## config.mk

```make
export PLATFORM = asap7
export DESIGN_NAME = spi_host_master
export DESIGN_NICKNAME = d
export VERILOG_FILES = /design/src/rtl/spi_host_master.sv
export SDC_FILE = /design/constraint.sdc
export NUM_CORES = 1
export LEC_CHECK = 0
export BUFFER_PORTS_ARGS = -buffer_cell BUFx2_ASAP7_75t_R
export CAP_MARGIN = 10
export CORE_MARGIN = 1
export CORE_UTILIZATION = 53
export CORNER = TC
export CTS_CLUSTER_SIZE = 25
export DETAILED_ROUTE_END_ITERATION = 6
export PLACE_DENSITY = 0.87
export RECOVER_POWER = 100
export SLEW_MARGIN = 20
export SYNTH_ARGS = -nofsm -noshare
export SYNTH_HDL_FRONTEND = slang
export SYNTH_SLANG_ARGS = --single-unit
```

## constraint.sdc

```tcl
# times in ps, capacitances in fF
create_clock -name SPI_CLK -period 250 [get_ports SPI_CLK]
set_clock_uncertainty 5 [all_clocks]
set_input_delay 62.5 -clock SPI_CLK [delete_from_list [all_inputs] [get_ports SPI_CLK]]
set_output_delay 62.5 -clock SPI_CLK [all_outputs]
set_load 0.5 [all_outputs]
```

## src/rtl/spi_host_master.sv

```systemverilog
// SPI mode-0 initiator for the client register chain: one 16-bit frame
// {rw, addr, data} per transaction, MSB first, all state in the SPI_CLK domain.
module spi_host_master #(
  parameter int DIV_HALF = 2
) (
  input  logic       SPI_CLK,
  input  logic       SPI_CLK_RESET_N,
  input  logic       start,
  input  logic       rw,
  input  logic [6:0] addr,
  input  logic [7:0] wdata,
  output logic       busy,
  output logic       done,
  output logic [7:0] rdata,
  output logic       SCSN_toClient,
  output logic       SCLK_toClient,
  output logic       MOSI_toClient,
  input  logic       MISO_fromClient
);

  // state | meaning
  // IDLE  | waiting for start, chip select high
  // SETUP | SCSN low, SCLK low for one half-period before the first edge
  // XFER  | 16 SCLK periods, sample on rise, shift on fall
  // HOLD  | SCSN still low for one half-period after the last fall
  // GAP   | SCSN high for one half-period, then done pulse
  typedef enum logic [2:0] {IDLE, SETUP, XFER, HOLD, GAP} state_t;

  localparam logic [7:0] DIV_LOAD = 8'(DIV_HALF - 1);

  state_t      state, state_d;
  logic [7:0]  div_cnt;
  logic [3:0]  bit_cnt;
  logic [15:0] tx_sr, rx_sr, tx_next;
  logic        rw_q;
  logic        tc;
  logic        accept, sclk_rise, sclk_fall, xfer_end, hold_end, gap_end;

  assign tc      = (div_cnt == 8'd0);
  assign tx_next = {rw, addr, rw ? 8'h00 : wdata};

  always_ff @(posedge SPI_CLK or negedge SPI_CLK_RESET_N) begin
    if (!SPI_CLK_RESET_N) state <= IDLE;
    else                  state <= state_d;
  end

  always_comb begin
    state_d   = state;
    accept    = 1'b0;
    sclk_rise = 1'b0;
    sclk_fall = 1'b0;
    xfer_end  = 1'b0;
    hold_end  = 1'b0;
    gap_end   = 1'b0;
    case (state)
      IDLE: if (start) begin
        accept  = 1'b1;
        state_d = SETUP;
      end
      SETUP: if (tc) begin
        sclk_rise = 1'b1;
        state_d   = XFER;
      end
      XFER: if (tc) begin
        // SCLK itself tells which half of the bit period just ended
        if (SCLK_toClient)           sclk_fall = 1'b1;
        else if (bit_cnt == 4'd0) begin
          xfer_end = 1'b1;
          state_d  = HOLD;
        end else                     sclk_rise = 1'b1;
      end
      HOLD: if (tc) begin
        hold_end = 1'b1;
        state_d  = GAP;
      end
      GAP: if (tc) begin
        gap_end = 1'b1;
        state_d = IDLE;
      end
      default: state_d = IDLE;
    endcase
  end

  always_ff @(posedge SPI_CLK or negedge SPI_CLK_RESET_N) begin
    if (!SPI_CLK_RESET_N) begin
      div_cnt       <= DIV_LOAD;
      bit_cnt       <= 4'd0;
      tx_sr         <= 16'h0000;
      rx_sr         <= 16'h0000;
      rw_q          <= 1'b0;
      busy          <= 1'b0;
      done          <= 1'b0;
      rdata         <= 8'h00;
      SCSN_toClient <= 1'b1;
      SCLK_toClient <= 1'b0;
      MOSI_toClient <= 1'b0;
    end else begin
      done <= 1'b0;
      if (state == IDLE || tc) div_cnt <= DIV_LOAD;
      else                     div_cnt <= div_cnt - 8'd1;

      if (accept) begin
        rw_q          <= rw;
        tx_sr         <= tx_next;
        busy          <= 1'b1;
        SCSN_toClient <= 1'b0;
        MOSI_toClient <= tx_next[15];
      end
      if (sclk_rise) begin
        SCLK_toClient <= 1'b1;
        rx_sr         <= {rx_sr[14:0], MISO_fromClient};
        bit_cnt       <= (state == SETUP) ? 4'd15 : bit_cnt - 4'd1;
      end
      if (sclk_fall) begin
        SCLK_toClient <= 1'b0;
        tx_sr         <= {tx_sr[14:0], 1'b0};
        MOSI_toClient <= tx_sr[14];
      end
      if (xfer_end) MOSI_toClient <= 1'b0;
      if (hold_end) begin
        SCSN_toClient <= 1'b1;
        if (rw_q) rdata <= rx_sr[7:0];
      end
      if (gap_end) begin
        busy <= 1'b0;
        done <= 1'b1;
      end
    end
  end

endmodule

```

==> flow_summary.json, run 1 <==
{
  "dr.pass1.iters": 4,
  "crit_buf_inv": 3,
  "hold_class": "input pin to async pin",
  "setup.worst_path.class": "flip-flop to output pin",
  "crit_family": "flip-flops",
  "cts.sinks": 52,
  "final-setup-viol-count": 0,
  "start_kind": "flip-flop",
  "p_leak_nw": 32.12,
  "synth_cell_type_count": 25,
  "cts_buffer_depth": 2,
  "synth_cells": 240,
  "start_util": 0.5531,
  "crit_start": "SCLK_toClient",
  "yosys.cell_count.top_type": "DFFASRHQNx1",
  "crit_arrival_ps": 181,
  "cp_max_fo": 2,
  "p_clk_frac": 0.101,
  "fin_crit_ps": 249.0,
  "syn_avg_cell_area_um2": 0.1563,
  "synth_area_leaders": "DFFASRHQNx1, AOI21x1, INVx1, AND2x2, AOI211x1",
  "end_kind": "output pin",
  "rr_endpoint": "state[2]",
  "synth-main-ff-cell": "DFFASRHQNx1",
  "drtAntennaViolNets": 0,
  "dp_cells": 399,
  "grt_pass1_wl_um": 1140,
  "vias": 2679,
  "seq_area_um2": 19.71,
  "drv_cap": 0,
  "status": "finished, final reports clean",
  "cts_made_buffers": 5,
  "reg2reg_slack_ps": 1,
  "antenna_cells": 0,
  "dp_hpwl_um": 515.7,
  "power.density_nw_per_um2": 23780,
  "ys_seq_elements": 52,
  "comb_power_share": 0.506,
  "core_um2": 67.80,
  "async_flop_share": 1.000,
  "final_util": 0.6966,
  "clk_pin_slew_ps": 44,
  "setup_tns_ps": 0,
  "swShare": 0.3694,
  "wl_per_cell_um": 1.659,
  "cts_root_buffer": "BUFx2",
  "p_seq_frac": 0.393,
  "maxSlewHeadroom": 0.5929,
  "p_sw_mw": 0.4148,
  "drive_above_1_share": 0.3249,
  "pre_cts_ws_ps": -13.54,
  "synthTopCellsByCount": "DFFASRHQNx1, INVx1, AND2x2",
  "tightest_slew_ps": 130.3,
  "drt_iter0_markers": 52,
  "yosysSeqAreaShare": 0.5257,
  "synth_top_area_share": 0.5257,
  "cts_tree": "built",
  "reg2reg_depth": 5,
  "r2r-start": "div_cnt[2]",
  "cts-htree-levels": 2,
  "crit_chain": "INVx1 > BUFx6f > BUFx6f",
  "syn_area_um2": 37.50,
  "whs_ps": 4.891,
  "p_int_mw": 0.7082,
  "cp.required_ps": 183,
  "route.final.wire_length_um": 687,
  "io_buffer_count": 32,
  "critPathSlowestCell": "DFFASRHQNx1",
  "grt_max_degree": 30,
  "final_cell_area_um2": 47.22,
  "clock_latency_ps": 57,
  "max_stage_delay_ps": 70,
  "final_nets": 374,
  "multiInputGateArea_um2": 15.10,
  "fin_ws_ps": 1.019,
  "post-route-period-util": 0.9959,
  "grt_overflow_total": 0,
  "die_w_um": 10.41,
  "grtUsageTotal": 0.08005,
  "num_rows": 30,
  "route.detailed.drc": 0,
  "stdcell_count": 414,
  "via_per_inst": 6.471,
  "critPathMostFrequentCell": "BUFx6f",
  "die_h_um": 10.41,
  "hold_viol_final": 0,
  "peakVddDrop_mv": 6.491,
  "postPlaceCellArea_um2": 45.49,
  "fillers": 333,
  "ys_warn_count": 1,
  "gp_congestion": 0.5304,
  "synthToLayoutAreaGrowth_pct": 25.93,
  "dieArea_um2": 108.4,
  "yosysTopAreaCell": "DFFASRHQNx1",
  "rsz0062_at_grt": "yes",
  "grt_pass1_vias": 2482,
  "slew_viol_final": 0,
  "power_mw": 1.123,
  "max_freq_ghz": 4.016,
  "io_pins": 33
}
area by class of cell:
cell class,instances,area share
sequential,52,0.4174
timing repair buffer,68,0.1247
tap,60,0.03705
inverter,42,0.03921
clock buffer,7,0.01358
tie,52,0.04816
multi-input combinational,133,0.3199
worst max-delay path by stage:
stage	depth (start not counted)	slack, ps	end
2_1_floorplan	5	-11	MOSI_toClient
6_report	3	1	SCLK_toClient
3_5_place_dp	4	-14	tx_sr[10]
5_1_grt	3	-6	SCLK_toClient
4_1_cts	5	0.2	rx_sr[5]
3_3_place_gp	4	-1	tx_sr[0]
power groups by stage:
stage | Clock [mW] | Combinational (mW) | Sequential (mW)
2_1_floorplan | 0 | 0.388 | 0.446
3_3_place_gp | 0 | 0.512 | 0.448
3_5_place_dp | 0 | 0.523 | 0.452
4_1_cts | 0.114 | 0.541 | 0.442
5_1_grt | 0.119 | 0.595 | 0.447
6_report | 0.114 | 0.568 | 0.441
registers in the layout (all words and copies together), names as in the netlist:
register,flops
rx_sr,8
SCLK_toClient,1
busy,1
rdata,8
SCSN_toClient,1
tx_sr,15
done,1
MOSI_toClient,1
state,3
bit_cnt,4
div_cnt,8
rw_q,1
cell families after synthesis:
kind of cell | Yosys count | share of synthesized area
flops | 52 | 0.5257
buf+inv | 54 | 0.07582
compound gates | 72 | 0.2341
other cells | 1 | 0.001166
xor+xnor | 2 | 0.008554
simple gates | 59 | 0.1547
routing by layer:
| metal | GRT usage | wire [um] | up-vias |
|---|---|---|---|
| M4 | 0.02217 | 66 | 32 |
| M2 | 0.1772 | 233 | 1459 |
| M1 | - | - | 1001 |
| M3 | 0.1622 | 357 | 187 |
| M6 | 0 | 0 | 0 |
| M7 | 0 | 0 | - |
| M5 | 0.03113 | 31 | 0 |
cell usage in the layout, fill, tap and decap left out:
master	netlist	layout
OR3x1	10	10
BUFx4f	0	1
BUFx6f	1	7
AOI211x1	9	9
OAI21x1	1	1
AND3x1	7	7
OR5x1	1	1
NAND3x1	1	1
INVx2	0	1
NOR2x1	8	8
AND4x2	0	2
AOI21x1	16	16
INVx1	42	41
AO221x1	7	7
TIEHIx1	1	52
OA21x2	14	14
BUFx10	0	1
BUFx2	7	40
AND2x4	0	3
AO21x1	14	14
OR4x1	1	1
DFFASRHQNx1	52	52
AOI221x1	3	3
BUFx3	4	26
AO32x1	8	8
AND4x1	8	6
XNOR2x2	2	2
AND2x2	19	16
NAND2x1	2	2
AND5x2	2	2
repair_timing:
action / in CTS / in global routing
cloned: 0 / 0
endpoints found under the setup margin: 20 / 31
resized for setup: 7 / 5
pin swaps: 2 / 7
setup buffers: 2 / 6
hold buffers: 0 / 0
Power figures use the tool's default switching activity.
==> inputs of run 2 (changes only) <==
--- a/config.mk
+++ b/config.mk
@@ -12,7 +12,7 @@
 export CORNER = TC
 export CTS_CLUSTER_SIZE = 25
 export DETAILED_ROUTE_END_ITERATION = 6
-export PLACE_DENSITY = 0.87
+export PLACE_DENSITY = 0.82
 export RECOVER_POWER = 100
 export SLEW_MARGIN = 20
 export SYNTH_ARGS = -nofsm -noshare
==> flow_summary.json, run 2 (synthesized netlist as in run 1, its figures left out) <==
{
  "r2r-start": "div_cnt[2]",
  "violations": "negative setup slack",
  "slew_viol_final": 0,
  "wl_per_cell_um": 1.682,
  "p_sw_mw": 0.4232,
  "dieArea_um2": 108.4,
  "final-setup-viol-count": 4,
  "cts_buffer_depth": 2,
  "drtAntennaViolNets": 0,
  "grtUsageTotal": 0.08109,
  "rsz0062_at_grt": "yes",
  "p_seq_frac": 0.373,
  "p_clk_frac": 0.120,
  "die_h_um": 10.41,
  "setup_tns_ps": -5.109,
  "drive_above_1_share": 0.3481,
  "grt_overflow_total": 0,
  "whs_ps": 2.384,
  "seq_area_um2": 19.71,
  "crit_arrival_ps": 287,
  "grt_max_degree": 22,
  "dp_hpwl_um": 507.9,
  "tightest_slew_ps": 90.59,
  "io_buffer_count": 32,
  "dp_cells": 398,
  "io_pins": 33,
  "start_util": 0.5531,
  "fin_crit_ps": 252.4,
  "cts-htree-levels": 2,
  "cts.sinks": 52,
  "synthToLayoutAreaGrowth_pct": 28.97,
  "final_cell_mix": "DFFASRHQNx1, TIEHIx1, INVx1",
  "crit_chain": "AND5x2 > AND5x2 > BUFx6f > AO32x1 > AO21x1",
  "power.density_nw_per_um2": 24200,
  "regMostFlops": "tx_sr",
  "clk_pin_slew_ps": 45,
  "critPathMostFrequentCell": "AND5x2",
  "setup.worst_path.class": "flip-flop to flip-flop",
  "dr.pass1.iters": 4,
  "critPathSlowestCell": "DFFASRHQNx1",
  "drt_iter0_markers": 52,
  "cts_tree": "built",
  "max_stage_delay_ps": 70,
  "peakVddDrop_mv": 6.434,
  "route.final.wire_length_um": 710,
  "via_per_inst": 6.389,
  "gp_congestion": 0.5345,
  "stdcell_count": 422,
  "swShare": 0.3616,
  "die_w_um": 10.41,
  "vias": 2696,
  "start_kind": "flip-flop",
  "hold_class": "input pin to async pin",
  "largest_reg_flops": 15,
  "multiInputGateArea_um2": 15.29,
  "max_freq_ghz": 3.963,
  "end_kind": "flip-flop",
  "reg2reg_slack_ps": -2,
  "comb_power_share": 0.507,
  "core_um2": 67.80,
  "clock_latency_ps": 58,
  "fin_ws_ps": -2.351,
  "pre_cts_ws_ps": -9.176,
  "grt_pass1_wl_um": 1144,
  "p_leak_nw": 33.93,
  "rr_endpoint": "tx_sr[1]",
  "p_int_mw": 0.7472,
  "hold_viol_final": 0,
  "cp.required_ps": 285,
  "post-route-period-util": 1.009,
  "hold_buffers": 0,
  "drv_cap": 0,
  "status": "finished, violations left",
  "final_nets": 381,
  "maxSlewHeadroom": 0.7169,
  "route.detailed.drc": 0,
  "cts_made_buffers": 5,
  "cp_max_fo": 8,
  "num_rows": 30,
  "fillers": 330,
  "antenna_cells": 0,
  "grt_pass1_vias": 2528,
  "cts_root_buffer": "BUFx2",
  "reg2reg_depth": 5
}
-- run 2: cell types whose count changed in the layout (fill, tap and decap cells not counted), sizes merged --
cell	previous run	this run
BUF	75	82
OR4	1	2
-- run 2: area by class of cell --
class                   count  area share
flip-flops and latches     52      0.4076
tie cells                  52     0.04703
well taps                  60     0.03618
repair buffers             74      0.1348
inverters                  42     0.03859
clock buffers               8     0.01960
multi-input cells         134      0.3162
-- run 2: how the worst max path moves through the flow --
stage                     from            end  slack [ps]  depth (start not counted)
floorplan           div_cnt[0]  MOSI_toClient         -11                          5
global placement    div_cnt[1]       tx_sr[0]          -4                          4
detailed placement    state[0]       tx_sr[0]          -9                          4
CTS                 div_cnt[3]       tx_sr[6]          -2                          5
global route        div_cnt[2]       tx_sr[1]         -10                          5
finish              div_cnt[2]       tx_sr[1]          -2                          5
-- run 2: through the flow --
| stage | utilization | total power [mW] | instance area (um2) |
|---|---|---|---|
| after floorplan | - | 0.8342 | 39.88 |
| after global placement | 0.6705 | 0.9529 | 45.46 |
| after detailed placement | 0.6705 | 0.9665 | 45.46 |
| after CTS | 0.7045 | 1.144 | 47.76 |
| after global routing | 0.7133 | 1.212 | 48.36 |
| final | 0.7133 | 1.170 | 48.36 |
-- run 2: power by group through the flow --
stage	sequential [mW]	combinational (mW)	clock, mW
global route	0.443	0.621	0.148
floorplan	0.446	0.388	0
global placement	0.441	0.512	0
finish	0.437	0.593	0.140
CTS	0.434	0.568	0.142
detailed placement	0.444	0.523	0
-- run 2: timing repair --
item / CTS / global route
endpoints found under the setup margin: 28 / 42
setup buffers: 11 / 4
gates cloned: 0 / 1
resized for setup: 9 / 6
pin swaps: 3 / 12
hold endpoints to repair: 0 / 0
-- run 2: worst max-delay path, delay by kind of cell (launching register included) --
kind / cells / cell delay, ps
AOI/OAI and AO/OA: 2 / 42
buffers and inverters: 1 / 25
and+or+nand+nor: 2 / 92
DFF: 1 / 70
-- run 2: layer usage --
metal  vias to the layer above  track usage  wire (um)
M1                        1019            -          -
M2                        1458       0.1855        246
M3                         191       0.1619        356
M4                          28      0.01922         74
M5                           0      0.03151         33
M6                           0            0          0
M7                           -            0          0
==> inputs of run 3 (changes only) <==
--- a/config.mk
+++ b/config.mk
@@ -12,6 +12,7 @@
 export CORNER = TC
 export CTS_CLUSTER_SIZE = 25
 export DETAILED_ROUTE_END_ITERATION = 6
+export MAX_ROUTING_LAYER = M5
 export PLACE_DENSITY = 0.82
 export RECOVER_POWER = 100
 export SLEW_MARGIN = 20
==> flow_summary.json, run 3 (synthesized netlist as in run 1, its figures left out) <==
{
  "status": "finished, violations left",
  "violations": "negative setup slack",
  "dr_wl_m3_um": 333,
  "final-setup-viol-count": 2,
  "drive_above_1_share": 0.3277,
  "fin_crit_ps": 250.3,
  "grt_max_degree": 22,
  "dr.pass1.iters": 4,
  "final_cell_area_um2": 47.40,
  "max_stage_delay_ps": 73,
  "dieArea_um2": 108.4,
  "io_pins": 33,
  "crit_arrival_ps": 287,
  "largest_reg_flops": 15,
  "wl_per_cell_um": 1.612,
  "die_h_um": 10.41,
  "cp_max_fo": 5,
  "reg2reg_slack_ps": -0.3,
  "grt_pass1_vias": 2555,
  "via_per_inst": 6.432,
  "peakVddDrop_mv": 5.593,
  "cts.sinks": 52,
  "final_cell_mix": "DFFASRHQNx1, TIEHIx1, INVx1, BUFx2, BUFx3",
  "crit_buf_inv": 1,
  "start_util": 0.5531,
  "vias": 2682,
  "cts_made_buffers": 5,
  "dp_hpwl_um": 515.1,
  "max_freq_ghz": 3.995,
  "final_nets": 376,
  "rr_endpoint": "state[2]",
  "crit_chain": "BUFx6f > AND4x1 > AND2x2 > AND4x1 > AO21x1",
  "cts_tree": "built",
  "drt_iter0_markers": 89,
  "io_buffer_count": 32,
  "tightest_slew_ps": 89.73,
  "hold_class": "input pin to async pin",
  "crit_start": "div_cnt[1]",
  "hold_buffers": 0,
  "slew_viol_final": 0,
  "maxSlewHeadroom": 0.7196,
  "fillers": 364,
  "wl_m2_um": 231,
  "power.density_nw_per_um2": 23480,
  "reg2reg_depth": 5,
  "antenna_cells": 0,
  "core_um2": 67.80,
  "critPathMostFrequentCell": "AND4x1",
  "critPathSlowestCell": "DFFASRHQNx1",
  "cts-htree-levels": 2,
  "cts_buffer_depth": 2,
  "gp_congestion": 0.6037,
  "grt_overflow_total": 0,
  "num_rows": 30,
  "route.detailed.drc": 0,
  "clock_latency_ps": 57,
  "regMostFlops": "tx_sr",
  "routed-wl-m4_um": 80,
  "p_leak_nw": 32.32,
  "setup.worst_path.class": "flip-flop to flip-flop",
  "final_util": 0.6991,
  "drv_cap": 0,
  "synthToLayoutAreaGrowth_pct": 26.40,
  "start_kind": "flip-flop",
  "hold_viol_final": 0,
  "end_kind": "flip-flop",
  "r2r-start": "div_cnt[1]",
  "cts_root_buffer": "BUFx2",
  "post-route-period-util": 1.001,
  "fin_ws_ps": -0.2880,
  "grt_pass1_wl_um": 1133,
  "drtAntennaViolNets": 0,
  "crit_family": "simple AND/OR/NAND/NOR gates",
  "postPlaceCellArea_um2": 45.49,
  "die_w_um": 10.41,
  "clk_pin_slew_ps": 44,
  "cp.required_ps": 287,
  "rsz0062_at_grt": "yes",
  "grtUsageTotal": 0.1016,
  "route.final.wire_length_um": 672
}
==> run 3: timing repair <==
action / CTS / global route
setup endpoints to repair: 24 / 34
pin swaps: 2 / 0
gates resized for setup: 5 / 3
setup buffers: 6 / 4
==> run 3: layout make-up <==
cell class | count | area (um2) | share of cell area
multi-input combinational | 133 | 15.03 | 0.3171
tap | 60 | 1.750 | 0.03691
timing repair buffer | 70 | 6.109 | 0.1289
inverter | 42 | 1.837 | 0.03876
sequential | 52 | 19.71 | 0.4159
tie | 52 | 2.274 | 0.04799
clock buffer | 8 | 0.6853 | 0.01446
==> run 3: report_power, final <==
| part | switching, mW | internal, mW |
|---|---|---|
| sequential | 0.0566 | 0.376 |
| clock | 0.0720 | 0.0416 |
| combinational | 0.279 | 0.287 |
==> run 3: through the flow <==
stage	worst slack (ps)	cells	power [mW]	hold slack [ps]	TNS, ps
2_1_floorplan	-10.62	291	0.8342	30.83	-43.86
3_3_place_gp	-2.899	399	0.9549	52.54	-19.35
3_5_place_dp	-11.29	399	0.9675	53.52	-110.7
4_1_cts	0.1310	413	1.100	3.722	0
5_1_grt	-5.990	417	1.152	1.688	-118.2
6_report	-0.2880	417	1.113	3.829	-0.5041
==> run 3: layer usage <==
metal	track usage	vias up	share of wire
M7	-	-	0
M2	0.1818	1445	0.34
M1	-	1006	-
M3	0.1574	202	0.50
M6	-	0	0
M5	0.02460	0	0.039
M4	0.01774	29	0.12
==> run 3: how the worst max path moves through the flow <==
| stage | to | slack (ps) | cells after the start |
|---|---|---|---|
| 6_report | state[2] | -0.3 | 5 |
| 5_1_grt | tx_sr[6] | -6 | 5 |
| 4_1_cts | tx_sr[3] | 0.1 | 5 |
| 3_5_place_dp | tx_sr[0] | -11 | 4 |
| 3_3_place_gp | tx_sr[0] | -3 | 4 |
| 2_1_floorplan | MOSI_toClient | -11 | 5 |
